[config.mk]
export PLATFORM = asap7
export DESIGN_NAME = pipe_hazard_ctrl
export DESIGN_NICKNAME = d
export VERILOG_FILES = /design/src/rtl/pipe_hazard_ctrl.sv
export SDC_FILE = /design/constraint.sdc
export NUM_CORES = 1
export LEC_CHECK = 0
export BUFFER_PORTS_ARGS = -buffer_cell BUFx4_ASAP7_75t_R
export CAP_MARGIN = 20
export CORE_MARGIN = 1
export CORE_UTILIZATION = 50
export CORNER = TC
export DETAILED_ROUTE_END_ITERATION = 10
export PLACE_DENSITY = 0.73
export SLEW_MARGIN = 30
export SYNTH_ARGS = -nofsm -noshare
export SYNTH_HDL_FRONTEND = slang
export SYNTH_SLANG_ARGS = --single-unit
export TNS_END_PERCENT = 1
[constraint.sdc]
# times in ps, capacitances in fF
create_clock -name clk -period 410 [get_ports clk]
set_input_delay 20.5 -clock clk [delete_from_list [all_inputs] [get_ports clk]]
set_output_delay 20.5 -clock clk [all_outputs]
set_load 5 [all_outputs]
[src/rtl/pipe_hazard_ctrl.sv]
// Hazard, forwarding and halt controller for an in-order pipeline of NUM_STAGES stages.
// Tracks in-flight work from EX to the last stage and drives front-end enables and forwarding selects.
module pipe_hazard_ctrl #(
  parameter int unsigned NUM_STAGES = 5,
  parameter int unsigned EX_STAGE   = 2,
  parameter int unsigned LOAD_STAGE = 3,
  parameter int unsigned NUM_SRC    = 2,
  parameter int unsigned REG_AW     = 5,
  parameter int unsigned CNT_W      = 32,
  localparam int unsigned FWD_W     = $clog2(NUM_STAGES - EX_STAGE)
) (
  input  logic                        clk,
  input  logic                        rst_n,
  input  logic                        ext_stall,
  input  logic                        id_valid,
  input  logic [REG_AW-1:0]           id_rd,
  input  logic                        id_wen,
  input  logic                        id_is_load,
  input  logic                        id_is_halt,
  input  logic [NUM_SRC*REG_AW-1:0]   id_rs,
  input  logic [NUM_SRC-1:0]          id_rs_used,
  input  logic                        ex_mispredict,
  output logic                        pc_en,
  output logic                        ifid_en,
  output logic                        ifid_flush,
  output logic                        idex_en,
  output logic                        idex_bubble,
  output logic [NUM_SRC*FWD_W-1:0]    fwd_sel,
  output logic                        halt_done,
  output logic [CNT_W-1:0]            stall_cnt,
  output logic [CNT_W-1:0]            flush_cnt
);

  // Entry j holds the instruction in stage EX_STAGE+j.
  localparam int unsigned NE = NUM_STAGES - EX_STAGE;
  localparam int unsigned LU = LOAD_STAGE - EX_STAGE;

  logic                      v_q   [NE];
  logic [REG_AW-1:0]         rd_q  [NE];
  logic                      wen_q [NE];
  logic                      ld_q  [NE];
  logic                      hlt_q [NE];
  logic [NUM_SRC*REG_AW-1:0] ex_rs_q;
  logic [NUM_SRC-1:0]        ex_used_q;
  logic                      halt_pending_q;
  logic                      halt_latch_q;

  logic flush_c;
  logic loaduse_c;
  logic stall_c;

  // Load-use detection against loads whose data is not yet available.
  always_comb begin
    flush_c   = ex_mispredict & v_q[0] & ~ext_stall;
    loaduse_c = 1'b0;
    for (int j = 0; j < int'(LU); j++) begin
      for (int i = 0; i < int'(NUM_SRC); i++) begin
        if (id_valid && id_rs_used[i] && (id_rs[i*REG_AW +: REG_AW] != '0) &&
            v_q[j] && wen_q[j] && ld_q[j] && (rd_q[j] == id_rs[i*REG_AW +: REG_AW]))
          loaduse_c = 1'b1;
      end
    end
    stall_c = loaduse_c & ~flush_c & ~ext_stall;
  end

  assign pc_en       = ~ext_stall & ~stall_c & ~halt_pending_q;
  assign ifid_en     = ~ext_stall & ~stall_c;
  assign ifid_flush  = ~ext_stall & (flush_c | halt_pending_q);
  assign idex_en     = ~ext_stall;
  assign idex_bubble = stall_c | flush_c | halt_pending_q | ~id_valid;
  assign halt_done   = halt_latch_q | (v_q[NE-1] & hlt_q[NE-1]);

  // Youngest matching producer beyond EX supplies each EX operand.
  always_comb begin
    fwd_sel = '0;
    for (int i = 0; i < int'(NUM_SRC); i++) begin
      logic             found;
      logic [FWD_W-1:0] sel;
      found = 1'b0;
      sel   = '0;
      if (v_q[0] && ex_used_q[i] && (ex_rs_q[i*REG_AW +: REG_AW] != '0)) begin
        for (int j = 1; j < int'(NE); j++) begin
          if (!found && v_q[j] && wen_q[j] && (rd_q[j] == ex_rs_q[i*REG_AW +: REG_AW])) begin
            sel   = FWD_W'(j);
            found = 1'b1;
          end
        end
      end
      fwd_sel[i*FWD_W +: FWD_W] = sel;
    end
  end

  always_ff @(posedge clk or negedge rst_n) begin
    if (!rst_n) begin
      for (int j = 0; j < int'(NE); j++) begin
        v_q[j]   <= 1'b0;
        rd_q[j]  <= '0;
        wen_q[j] <= 1'b0;
        ld_q[j]  <= 1'b0;
        hlt_q[j] <= 1'b0;
      end
      ex_rs_q        <= '0;
      ex_used_q      <= '0;
      halt_pending_q <= 1'b0;
      halt_latch_q   <= 1'b0;
      stall_cnt      <= '0;
      flush_cnt      <= '0;
    end else begin
      if (halt_done)
        halt_latch_q <= 1'b1;
      if (!ext_stall) begin
        for (int j = int'(NE) - 1; j > 0; j--) begin
          v_q[j]   <= v_q[j-1];
          rd_q[j]  <= rd_q[j-1];
          wen_q[j] <= wen_q[j-1];
          ld_q[j]  <= ld_q[j-1];
          hlt_q[j] <= hlt_q[j-1];
        end
        v_q[0]    <= ~idex_bubble;
        rd_q[0]   <= id_rd;
        wen_q[0]  <= id_wen;
        ld_q[0]   <= id_is_load;
        hlt_q[0]  <= id_is_halt;
        ex_rs_q   <= id_rs;
        ex_used_q <= id_rs_used;
        if (!idex_bubble && id_is_halt)
          halt_pending_q <= 1'b1;
        if (stall_c && (stall_cnt != '1))
          stall_cnt <= stall_cnt + CNT_W'(1);
        if (flush_c && (flush_cnt != '1))
          flush_cnt <= flush_cnt + CNT_W'(1);
      end
    end
  end

endmodule
### Yosys cells after proc, flatten, opt, wreduce, memory -nomap -nowiden

Index checks and enable logic that the tools add are counted.
W data, S select, Z words.

| operators by class | value |
|---|---|
| add/sub/neg operators | 2 |
| $mul | 0 |
| div/mod/pow operators | 0 |
| magnitude comparators | 0 |
| equality and inequality tests | 8 |
| shift-type cells | 0 |
| multiplexer cells | 12 |
| bitwise operators | 19 |
| reductions and logical operators | 38 |

Operators by type and width:

| cell | count |
|---|---|
| $add A32 B1 Y32 const B | 2 |
| $ne A32 B32 Y1 const B | 2 |
| $eq A5 B5 Y1 | 6 |
| $logic_and A1 B1 Y1 | 28 |
| $reduce_bool A5 Y1 | 4 |
| $and A1 B1 Y1 | 8 |
| $mux W1 | 8 |
| $mux W2 | 4 |
| $not A1 Y1 | 6 |
| $reduce_and A2 Y1 | 3 |
| $or A1 B1 Y1 | 5 |
| $logic_not A1 Y1 | 3 |

| storage, ports and cells | value |
|---|---|
| bits in registers | 103 |
| latch bits | 0 |
| RAM bits | 0 |
| memory bits (read-only) | 0 |
| input bits | 25 |
| word-level logic and storage cells | 98 |
| memories kept | 0 |

### Longest topological paths before layout

Gate-level depths: netlist of the first run.

| logic depth | value |
|---|---|
| depth in word-level cells | 16 |
| gate-level depth with buffers | 8 |

### Worst setup path after synthesis of the first run

No wires, ideal clock.

| path | value |
|---|---|
| path type | register -> register |
| start | register v_q[2] (netlist name) |
| end | register stall_cnt[24] |
| arrival | 318.8 ps |
| path slack | 65.5 ps |
| stages on the path, launching flop included | 8 |
| buffers on the path | 1 |
| period minus slack after synthesis | 344.5 ps |
| path through | DFFASRHQNx1 OR2x2 OR5x1 OR4x1 AO22x2 BUFx4f OR4x1 AOI21x1 |

| between the ends | value |
|---|---|
| cells in the longest elaborated chain, start to end | 10 |

Ends and longest elaborated chain:

| element | RTL line | RTL |
|---|---|---|
| from (decl) | 38 | `logic v_q [NE];` |
| from (signal, indexed assignment) | 113 | `v_q[j] <= v_q[j-1];` |
| $logic_and A1 B1 Y1 | 58 | `if (id_valid && id_rs_used[i] && (id_rs[i*REG_AW +: REG_AW] != '0) &&` |
| $logic_and A1 B1 Y1 (3 in a row) | 59 | `v_q[j] && wen_q[j] && ld_q[j] && (rd_q[j] == id_rs[i*REG_AW +: REG_AW]))` |
| $mux W1 (2 in a row) | 58 |  |
| $and A1 B1 Y1 (*) (2 in a row) | 63 | `stall_c = loaduse_c & ~flush_c & ~ext_stall;` |
| $logic_and A1 B1 Y1 (*) | 128 | `if (stall_c && (stall_cnt != '1))` |
| $reduce_and A2 Y1 (no line) (*) | -- |  |
| to (signal assigned) | 129 | `stall_cnt <= stall_cnt + CNT_W'(1);` |
| to (decl) | 30 | `output logic [CNT_W-1:0] stall_cnt,` |

Every way passes the cells marked *; elsewhere a longest branch is shown, timed or not.
A chain may end at the register's enable or synchronous reset.

### Final worst setup path of the first run

| path | value |
|---|---|
| start | register rd_q[14] (netlist name) |
| end | output idex_bubble |

| between the ends | value |
|---|---|
| cells in the longest elaborated chain, start to end | 9 |

Ends and longest elaborated chain:

| element | RTL line | RTL |
|---|---|---|
| from (decl) | 39 | `logic [REG_AW-1:0] rd_q [NE];` |
| from (signal, indexed assignment) | 114 | `rd_q[j] <= rd_q[j-1];` |
| $eq A5 B5 Y1 | 59 |  |
| $logic_and A1 B1 Y1 | 59 |  |
| $mux W1 | 58 |  |
| $mux W1 (*) | 58 |  |
| $and A1 B1 Y1 (*) (2 in a row) | 63 |  |
| $or A1 B1 Y1 (*) (3 in a row) | 70 | `assign idex_bubble = stall_c \| flush_c \| halt_pending_q \| ~id_valid;` |
| to (decl) | 27 | `output logic idex_bubble,` |

Marked as above.

==> out/qor.txt, run 1 <==
Final net count: 811
Sequential cell area: 39.0 um^2
Setup crit end kind: output port
Cts repair resizes: 0
Number of max-capacitance violations reported: 0
Synthesized instance count: 534
Number of unique standard cell types used by synthesis: 31
Wire length of the first global-routing pass: 2660 um
Share of the cycle needed by the critical path after routing: 93.8%
Final Wtd Congestion: 0.578
Leakage component of the power: 84.6 nW
Post-synthesis cell area: 81.1 um^2
Largest family of logic cells by synthesized area: simple AND/OR/NAND/NOR gates
Slowest cell on crit path: DFFASRHQNx1_ASAP7_75t_R
Final core utilization: 65.8%
Leading cell types by count after synthesis: 103 x DFFASRHQNx1_ASAP7_75t_R, 90 x INVx1_ASAP7_75t_R, 51 x XNOR2x2_ASAP7_75t_R
Number of standard cells in the final layout excluding fillers: 882
Maximum operating frequency: 2600 MHz
Area fraction of the dominant cell type after synthesis: 48.1%
Clock tree from TritonCTS: done
Total global-route track usage: 9.57%
Count of H-tree levels built during CTS: 3
WL per Instance: 1.86 um
Setup repair after global routing missed its margin: false
Footprint of the multi-input gates: 36.7 um^2
Dominant cell type by area after synthesis: DFFASRHQNx1_ASAP7_75t_R
Flip-flop cell with the highest count after synthesis: DFFASRHQNx1_ASAP7_75t_R
Worst-case setup margin in the final layout: 25.3 ps
Clock tree root driver cell: BUFx4_ASAP7_75t_R
Pin count of the biggest net entering global routing: 44
Worst min path class: primary input to asynchronous set/reset pin
Transition at the pin with the smallest max-transition slack: 116 ps
Cell depth of the worst flop-to-flop path: 7
Post-Route Skew: 4.63 ps
Most instantiated library cell after synthesis: DFFASRHQNx1_ASAP7_75t_R
Via total after detailed routing: 5,690
Core area: 158 um^2
Routed wire length: 1640 um
I/O Buffers: 98
Total power: 0.528 mW
Flops & latches, synth: 103
I/O Pins: 99
HPWL Detailed: 1240 um
Share of synthesized flip-flops with an asynchronous set or reset: 100%
Die area: 217 um^2
Post-synthesis compound-gate area fraction: 8.84%
Cell Pwr Density: 5090 nW/um^2
CP Data Required Time: 390 ps
Worst supply voltage drop on vdd: 1900 uV
List of cells traversed by the critical path: XNOR2x2 -> OR3x1 -> OR5x1 -> OA33x2 -> AND4x1 -> INVx1 -> BUFx4
Average instance area after synthesis: 0.152 um^2
Highest fanout seen on the critical path: 2
Die height: 14.7 um
Fraction of the mapped netlist area in adder cells: 0%
Data arrival, critical path: 364 ps
Initial Util: 51.5%
Inserted Clock Buffers: 9
Antenna Cells: 0
Slack of the worst reg-to-reg path: 35 ps
Fraction of final layout cells sized beyond drive strength 1: 37.1%
Aggregate negative setup slack: 0 ps
Total of fill cells in the finished design: 806
Vias per inst: 6.45
Clock Sinks: 103
Row cnt: 46
Largest cells by area after synthesis: DFFASRHQNx1_ASAP7_75t_R 48%, XNOR2x2_ASAP7_75t_R 10%, OR4x1_ASAP7_75t_R 5.0%, INVx1_ASAP7_75t_R 4.9%, OR3x1_ASAP7_75t_R 4.6%
CP max stage delay: 69 ps
Endpoints failing setup: 0
CTS clock-pin slew for the worst setup and hold paths: 29 ps
Number of buffers on the longest clock path: 2
Setup CP Type: register to output port
Count of unresolved DRC violations after routing: 0
Final Max Slew Viols: 0
Layout-stage area growth over the synthesis result: 27.8%
Start of the worst register-to-register path: stall_cnt[1]$_DFFE_PN0P_
Clock latency of the later-clocked register in the worst-skew pair: 66 ps
Number of violations reported at the end of detailed-routing iteration 0: 164
XOR/XNOR share of the synthesized area: 14.0%
Remaining antenna violation count after routing: 0
Overall overflow remaining after global route: 0
Sequential share of the synthesized area: 48.1%
Total count of hold-check failures in the final report: 0
Start point of the critical path: rd_q[14]$_DFFE_PN0N_
Worst slew margin relative to its limit: 63.6%
Via count of the first global-routing pass: 5,427
Minimum setup slack after placement: 41.6 ps
Horizontal extent of the die: 14.7 um
R2R Path End: stall_cnt[29]$_DFFE_PN0P_
Placed cell count: 819
Min cycle time layout: 385 ps
Count of synthesis-stage warnings from yosys: 1
Status: finished clean
Detailed-routing iteration count for the pre-antenna-repair pass: 4
Setup crit start kind: register
Post-synthesis simple-gate area fraction: 22.4%
-- critical path: cells and delay by family, from the launching register on --
| family | cells | cell delay (ps) |
|---|---|---|
| buffers and inverters | 2 | 43 |
| AND/OR/NAND/NOR | 3 | 102 |
| AO/OA/AOI/OAI | 1 | 43 |
| XOR/XNOR | 1 | 40 |
| flip-flops | 1 | 69 |
-- logic make-up (layout without fill, tap and decap cells) --
| logic type | after synthesis | in the layout |
|---|---|---|
| other | 1 | 103 |
| buffers and inverters | 106 | 260 |
| AO/OA/AOI/OAI | 66 | 66 |
| flip-flops | 103 | 103 |
| XOR/XNOR | 70 | 70 |
| AND/OR/NAND/NOR | 188 | 188 |
-- worst max path at each step --
stage / to / slack [ps] / depth (start not counted)
after global placement: stall_cnt[29]$_DFFE_PN0P_ / 46 / 7
after global routing: idex_bubble / 13 / 7
after floorplan: stall_cnt[24]$_DFFE_PN0P_ / 66 / 7
after detailed placement: stall_cnt[29]$_DFFE_PN0P_ / 42 / 7
final: idex_bubble / 25 / 7
after CTS: idex_bubble / 6 / 7
-- placed cells by master (no fill, tap or decap), drive strengths merged --
cell type | netlist | layout
BUF | 16 | 168
OR5 | 11 | 11
TIEHI | 1 | 103
OAI21 | 20 | 20
AO222 | 1 | 1
XNOR2 | 59 | 59
OR3 | 44 | 44
AOI21 | 13 | 13
NAND2 | 27 | 27
DFFASRHQN | 103 | 103
AND5 | 4 | 4
AND3 | 2 | 2
AO21 | 16 | 16
AND2 | 32 | 32
OR4 | 40 | 40
AO22 | 2 | 2
NOR2 | 6 | 6
NOR3 | 8 | 8
XOR2 | 11 | 11
AND4 | 3 | 3
INV | 90 | 92
OR2 | 11 | 11
OA33 | 1 | 1
OA21 | 13 | 13
-- layout make-up --
type / instances / area share, %
Sequential cell: 103 / 37.7
Timing Repair Buffer: 155 / 14.6
Tie cell: 103 / 4.35
Inverter: 90 / 3.80
Clock buffer: 13 / 1.46
Multi-Input combinational cell: 324 / 35.4
Tap cell: 92 / 2.59
Clock inverter: 2 / 0.169
-- layer usage --
layer	routed length (um)	track usage [%]	up-vias
M1	-	-	2144
M2	622	22.9	3159
M3	803	18.5	321
M4	155	2.80	66
M5	61	3.01	0
M6	0	0	0
M7	0	0	-
-- stage by stage --
step | cell area [um^2] | hold WS [ps]
5_1_grt | 104 | 7.92
2_1_floorplan | 85.6 | -0.663
4_1_cts | 104 | 7.98
3_5_place_dp | 98.4 | 33.2
6_report | 104 | 8.84
3_3_place_gp | 97.5 | 52.2
-- power by group --
part           switching (mW)  internal [mW]
combinational          0.0530         0.0590
clock                  0.0945         0.0691
sequential             0.0184          0.234
total                   0.166          0.362
-- flip-flops by register name, summed over array words and instances, names as in the netlist --
name and cells:
halt_pending_q 1, wen_q 3, hlt_q 3, halt_latch_q 1, rd_q 15, ex_rs_q 10
ld_q 1, stall_cnt 32, flush_cnt 32, v_q 3, ex_used_q 2
-- what timing repair did --
action                                 in CTS  in global routing
setup endpoints to repair                   1                  1
hold buffers                               44                  0
pin swaps                                   0                  1
endpoints found under the hold margin      40                  0
setup buffers                               3                  1
No activity file was read; power rests on OpenSTA's default activity.
==> inputs of run 2 (changes only) <==
--- a/config.mk
+++ b/config.mk
@@ -11,7 +11,7 @@
 export CORE_UTILIZATION = 50
 export CORNER = TC
 export DETAILED_ROUTE_END_ITERATION = 10
-export PLACE_DENSITY = 0.73
+export PLACE_DENSITY = 0.79
 export SLEW_MARGIN = 30
 export SYNTH_ARGS = -nofsm -noshare
 export SYNTH_HDL_FRONTEND = slang
==> out/qor.txt, run 2 (same netlist as run 1, synthesis figures left out) <==
Status: finished clean (unchanged)
Aggregate negative setup slack: 0 ps (unchanged)
Detailed-routing iteration count for the pre-antenna-repair pass: 3 (was 4)
Routed wire length: 1640 um (about the same)
Layout-stage area growth over the synthesis result: 27.7% (was 27.8%)
Post-Route Skew: 5.51 ps (was 4.63 ps)
Setup repair after global routing missed its margin: false (unchanged)
Cell Pwr Density: 5100 nW/um^2 (was 5090 nW/um^2)
Final net count: 811 (unchanged)
Number of max-capacitance violations reported: 0 (unchanged)
Leakage component of the power: 84.4 nW (was 84.6 nW)
Count of buffering cells on the critical path with inverters included: 2 (unchanged)
CTS clock-pin slew for the worst setup and hold paths: 28 ps (was 29 ps)
Setup CP Type: register to output port (unchanged)
Initial Util: 51.5% (unchanged)
HPWL Detailed: 1230 um (was 1240 um)
Endpoints failing setup: 0 (unchanged)
I/O Buffers: 98 (unchanged)
WHS: 8.47 ps (was 8.84 ps)
Post-placement cell area: 98.3 um^2 (was 98.4 um^2)
Share of the cycle needed by the critical path after routing: 93.8% (about the same)
Cts repair resizes: 0 (unchanged)
Highest fanout seen on the critical path: 2 (unchanged)
CP max stage delay: 67 ps (was 69 ps)
Final Max Slew Viols: 0 (unchanged)
Placed cell count: 819 (unchanged)
Most common cell after layout, fill and taps aside: BUFx4_ASAP7_75t_R (unchanged)
WL per Instance: 1.86 um (about the same)
Maximum operating frequency: 2600 MHz (about the same)
Slack of the worst reg-to-reg path: 31 ps (was 35 ps)
Inserted Clock Buffers: 9 (unchanged)
Wire length of the first global-routing pass: 2680 um (was 2660 um)
Horizontal extent of the die: 14.7 um (unchanged)
Slowest cell on crit path: DFFASRHQNx1_ASAP7_75t_R (unchanged)
Clock tree root driver cell: BUFx4_ASAP7_75t_R (unchanged)
Min cycle time layout: 385 ps (about the same)
Clock tree from TritonCTS: done (unchanged)
Transition at the pin with the smallest max-transition slack: 115 ps (was 116 ps)
Antenna Cells: 0 (unchanged)
Vias per inst: 6.50 (was 6.45)
I/O Pins: 99 (unchanged)
Via count of the first global-routing pass: 5,573 (was 5,427)
Core area: 158 um^2 (unchanged)
Die height: 14.7 um (unchanged)
Setup crit start kind: register (unchanged)
Number of violations reported at the end of detailed-routing iteration 0: 157 (was 164)
Total global-route track usage: 9.62% (was 9.57%)
Row cnt: 46 (unchanged)
Most frequent cells in the layout: 107 x BUFx4_ASAP7_75t_R, 103 x DFFASRHQNx1_ASAP7_75t_R, 103 x TIEHIx1_ASAP7_75t_R, 90 x INVx1_ASAP7_75t_R, 51 x XNOR2x2_ASAP7_75t_R (unchanged)
Final Wtd Congestion: 0.609 (was 0.578)
Data arrival, critical path: 364 ps (about the same)
Via total after detailed routing: 5,743 (was 5,690)
Design area: 104 um^2 (about the same)
Total count of hold-check failures in the final report: 0 (unchanged)
Overall overflow remaining after global route: 0 (unchanged)
Count of unresolved DRC violations after routing: 0 (unchanged)
Gate family responsible for the most delay along the worst path: simple AND/OR/NAND/NOR gates (unchanged)
Die area: 217 um^2 (unchanged)
Pin count of the biggest net entering global routing: 44 (unchanged)
Regs by FF count: flush_cnt: 32 flops, stall_cnt: 32 flops, rd_q: 15 flops (unchanged)
Number of standard cells in the final layout excluding fillers: 883 (was 882)
Count of H-tree levels built during CTS: 3 (unchanged)
Clock Sinks: 103 (unchanged)
Number of buffers on the longest clock path: 2 (unchanged)
Setup crit end kind: output port (unchanged)
Clock latency of the later-clocked register in the worst-skew pair: 67 ps (was 66 ps)
Total power: 0.528 mW (about the same)
Worst slew margin relative to its limit: 64.0% (was 63.6%)
Worst supply voltage drop on vdd: 1800 uV (was 1900 uV)
List of cells traversed by the critical path: XNOR2x2 -> OR3x1 -> OR5x1 -> OA33x2 -> AND4x1 -> INVx1 -> BUFx4 (unchanged)
Worst min path class: primary input to asynchronous set/reset pin (unchanged)
Fraction of final layout cells sized beyond drive strength 1: 37.2% (was 37.1%)
Remaining antenna violation count after routing: 0 (unchanged)
CP Data Required Time: 390 ps (about the same)
run 2: cell types whose count changed in the layout (fill, tap and decap cells not counted):
cell and change:
INVx3_ASAP7_75t_R +1, BUFx8_ASAP7_75t_R -3, BUFx3_ASAP7_75t_R +1, BUFx6f_ASAP7_75t_R -1
BUFx10_ASAP7_75t_R +2, BUFx2_ASAP7_75t_R +2, INVx5_ASAP7_75t_R -1
run 2: final timing paths:
check	from	depth (start not counted)	endpoint
min in group clk	id_is_halt	4	halt_pending_q$_DFFE_PN0P_
worst min-delay path	rst_n	4	v_q[1]$_DFFE_PN0N_
worst min register to register	halt_latch_q$_DFFE_PN0P_	1	halt_latch_q$_DFFE_PN0P_
max in group asynchronous	rst_n	4	flush_cnt[4]$_DFFE_PN0P_
worst max register to register	stall_cnt[1]$_DFFE_PN0P_	7	stall_cnt[29]$_DFFE_PN0P_
worst max-delay path	rd_q[12]$_DFFE_PN0N_	7	idex_bubble
run 2: cell type report:
type,instances,area [um^2]
multi-input combinational,324,36.7
tie,103,4.51
clock inverter,2,0.146
sequential,103,39.0
tap,92,2.68
timing repair buffer,155,15.0
clock buffer,14,1.55
fill,749,54.0
inverter,90,3.94
run 2: layer usage:
metal / routed length (um) / vias up / GRT usage, %
M3: 828 / 375 / 19.5
M2: 586 / 3158 / 21.6
M5: 61 / 0 / 3.24
M6: 0 / 0 / 0
M7: 0 / - / 0
M1: - / 2143 / -
M4: 167 / 67 / 2.95
run 2: timing repair:
action | CTS | global route
endpoints found under the setup margin | 1 | 1
setup buffers | 3 | 1
hold buffers | 44 | 0
endpoints found under the hold margin | 43 | 0
pin swaps | 0 | 1
run 2: power by group:
part | internal (mW) | switching (mW)
combinational | 0.0590 | 0.0536
sequential | 0.234 | 0.0186
clock | 0.0692 | 0.0938
run 2: worst register-to-register path: cells and delay by family, from the launching register on:
family	cells	stage delay (ps)
buf+inv	1	33
xor+xnor	1	30
flops	1	81
simple gates	5	217
run 2: metrics by stage:
step	util, %	worst slack (ps)
2_1_floorplan	-	65.5
3_3_place_gp	61.8	47.0
3_5_place_dp	62.4	41.5
4_1_cts	65.7	5.01
5_1_grt	65.7	12.3
6_report	65.7	25.3
==> inputs of run 3 (changes only) <==
==> constraint.sdc (replaced) <==
# times in ps, capacitances in fF
create_clock -name clk -period 410 [get_ports clk]
set_input_delay 41 -clock clk [delete_from_list [all_inputs] [get_ports clk]]
set_output_delay 41 -clock clk [all_outputs]
set_load 5 [all_outputs]
==> out/qor.txt, run 3 (same netlist as run 1, synthesis figures left out) <==
I/O Pins: 99 (unchanged)
Final Wtd Congestion: 0.577 (was 0.609)
Fraction of final layout cells sized beyond drive strength 1: 35.5% (was 37.2%)
Maximum operating frequency: 2510 MHz (was 2600 MHz)
WL per Instance: 1.87 um (was 1.86 um)
Endpoints failing setup: 0 (unchanged)
Final net count: 792 (was 811)
Number of violations reported at the end of detailed-routing iteration 0: 144 (was 157)
Initial Util: 51.5% (unchanged)
Via total after detailed routing: 5,662 (was 5,743)
Die height: 14.7 um (unchanged)
Count of H-tree levels built during CTS: 3 (unchanged)
Transition at the pin with the smallest max-transition slack: 113 ps (was 115 ps)
Routed wire length: 1610 um (was 1640 um)
List of cells traversed by the critical path: OR2x2 -> OR4x1 -> OR5x1 -> OA33x2 -> AND4x1 -> INVx1 -> BUFx6f (was XNOR2x2 -> OR3x1 -> OR5x1 -> OA33x2 -> AND4x1 -> INVx1 -> BUFx4)
Number of max-capacitance violations reported: 0 (unchanged)
Gate family responsible for the most delay along the worst path: simple AND/OR/NAND/NOR gates (unchanged)
Cell Pwr Density: 5140 nW/um^2 (was 5100 nW/um^2)
CP Data Required Time: 369 ps (was 390 ps)
Worst supply voltage drop on vdd: 1720 uV (was 1800 uV)
Clock Sinks: 103 (unchanged)
Inserted Clock Buffers: 9 (unchanged)
Slowest cell on crit path: DFFASRHQNx1_ASAP7_75t_R (unchanged)
Aggregate negative setup slack: 0 ps (unchanged)
Count of unresolved DRC violations after routing: 0 (unchanged)
I/O Buffers: 98 (unchanged)
Via count of the first global-routing pass: 5,482 (was 5,573)
Data arrival, critical path: 357 ps (was 364 ps)
Share of the cycle needed by the critical path after routing: 97.1% (was 93.8%)
Antenna Cells: 0 (unchanged)
Total global-route track usage: 9.50% (was 9.62%)
Status: finished clean (unchanged)
Highest fanout seen on the critical path: 3 (was 2)
Clock tree root driver cell: BUFx4_ASAP7_75t_R (unchanged)
Number of buffers on the longest clock path: 2 (unchanged)
Count of buffering cells on the critical path with inverters included: 2 (unchanged)
Pin count of the biggest net entering global routing: 41 (was 44)
Regs by FF count: flush_cnt: 32 flops, stall_cnt: 32 flops, rd_q: 15 flops (unchanged)
Final Max Slew Viols: 0 (unchanged)
CP max stage delay: 68 ps (was 67 ps)
Setup crit start kind: register (unchanged)
Total count of hold-check failures in the final report: 0 (unchanged)
Post-Route Skew: 4.60 ps (was 5.51 ps)
Remaining antenna violation count after routing: 0 (unchanged)
Vias per inst: 6.56 (was 6.50)
Overall overflow remaining after global route: 0 (unchanged)
Min cycle time layout: 398 ps (was 385 ps)
Setup crit end kind: output port (unchanged)
Wire length of the first global-routing pass: 2620 um (was 2680 um)
Horizontal extent of the die: 14.7 um (unchanged)
HPWL Detailed: 1250 um (was 1230 um)
Worst-case setup margin in the final layout: 11.9 ps (was 25.3 ps)
Most common cell after layout, fill and taps aside: BUFx4_ASAP7_75t_R (unchanged)
Die area: 217 um^2 (unchanged)
CTS clock-pin slew for the worst setup and hold paths: 30 ps (was 28 ps)
Setup repair after global routing missed its margin: false (unchanged)
Row cnt: 46 (unchanged)
Detailed-routing iteration count for the pre-antenna-repair pass: 3 (unchanged)
Clock latency of the later-clocked register in the worst-skew pair: 67 ps (about the same)
Worst min path class: primary input to asynchronous set/reset pin (unchanged)
Worst slew margin relative to its limit: 64.5% (was 64.0%)
Leakage component of the power: 83.2 nW (was 84.4 nW)
Setup CP Type: register to output port (unchanged)
Minimum setup slack after placement: 42.3 ps (was 41.5 ps)
Core area: 158 um^2 (unchanged)
Layout-stage area growth over the synthesis result: 25.8% (was 27.7%)
Clock tree from TritonCTS: done (unchanged)
Most frequent cells in the layout: 106 x BUFx4_ASAP7_75t_R, 103 x DFFASRHQNx1_ASAP7_75t_R, 103 x TIEHIx1_ASAP7_75t_R, 90 x INVx1_ASAP7_75t_R, 51 x XNOR2x2_ASAP7_75t_R (was 107 x BUFx4_ASAP7_75t_R, 103 x DFFASRHQNx1_ASAP7_75t_R, 103 x TIEHIx1_ASAP7_75t_R, 90 x INVx1_ASAP7_75t_R, 51 x XNOR2x2_ASAP7_75t_R)
==> run 3: changes by cell type in the layout (fill, tap and decap cells not counted), moves of 2 or more <==
cell and change:
BUFx2_ASAP7_75t_R -23, INVx5_ASAP7_75t_R +2, BUFx24_ASAP7_75t_R -2, BUFx3_ASAP7_75t_R +2, BUFx16f_ASAP7_75t_R +2, INVx3_ASAP7_75t_R -2
==> run 3: repair_timing <==
| item | CTS | global route |
|---|---|---|
| endpoints found under the hold margin | 52 | 0 |
| endpoints found under the setup margin | 1 | 1 |
| hold buffers | 23 | 0 |
| pin swaps | 1 | 4 |
| gates resized for setup | 0 | 2 |
| setup buffers | 4 | 1 |
==> run 3: final timing paths <==
| path | start | end | slack [ps] | cells past startpoint |
|---|---|---|---|---|
| setup reg to reg | stall_cnt[1]$_DFFE_PN0P_ | stall_cnt[29]$_DFFE_PN0P_ | 33 | 7 |
| hold reg to reg | halt_latch_q$_DFFE_PN0P_ | halt_latch_q$_DFFE_PN0P_ | 57 | 1 |
| hold / removal | rst_n | flush_cnt[20]$_DFFE_PN0P_ | 11 | 3 |
| min in group clk | id_valid | halt_pending_q$_DFFE_PN0P_ | 13 | 3 |
| max in group asynchronous | rst_n | ex_rs_q[6]$_DFFE_PN0N_ | 316 | 4 |
| setup / recovery | v_q[2]$_DFFE_PN0N_ | idex_bubble | 12 | 7 |
==> run 3: stage by stage <==
stage	hold WS, ps	area, um^2	cells	util (%)	power, mW
5_1_grt	9.28	102	863	64.7	0.542
6_report	10.7	102	863	64.7	0.525
3_5_place_dp	58.4	98.2	820	62.3	0.362
3_3_place_gp	57.8	97.6	818	61.9	0.358
4_1_cts	11.0	102	862	64.7	0.526
2_1_floorplan	19.8	85.6	636	-	0.330
==> run 3: tightest hold or removal path: cells and delay by family <==
kind / cells / cell delay, ps
buffers and inverters: 3 / 72
==> run 3: metal layers <==
metal	part of all wire [%]	vias up	wire (um)	track usage [%]
M7	0	-	0	0
M6	0	0	0	0
M5	4.5	0	72	3.65
M4	9.9	64	159	2.65
M3	50	347	804	19.0
M2	36	3145	577	21.3
M1	-	2106	-	-
==> run 3: final cells by class <==
type,instances,area (um^2)
well taps,92,2.68
clock inverters,3,0.321
inverters,90,3.94
tie cells,103,4.51
multi-input cells,324,36.7
repair buffers,136,13.5
fillers,794,55.6
clock buffers,12,1.37
flip-flops and latches,103,39.0
==> run 3: where the power goes <==
| part | internal (mW) | total [mW] | switching [mW] |
|---|---|---|---|
| logic | 0.0558 | 0.108 | 0.0526 |
| registers | 0.234 | 0.252 | 0.0182 |
| clock network | 0.0654 | 0.165 | 0.0994 |
| total | 0.355 | 0.525 | 0.170 |
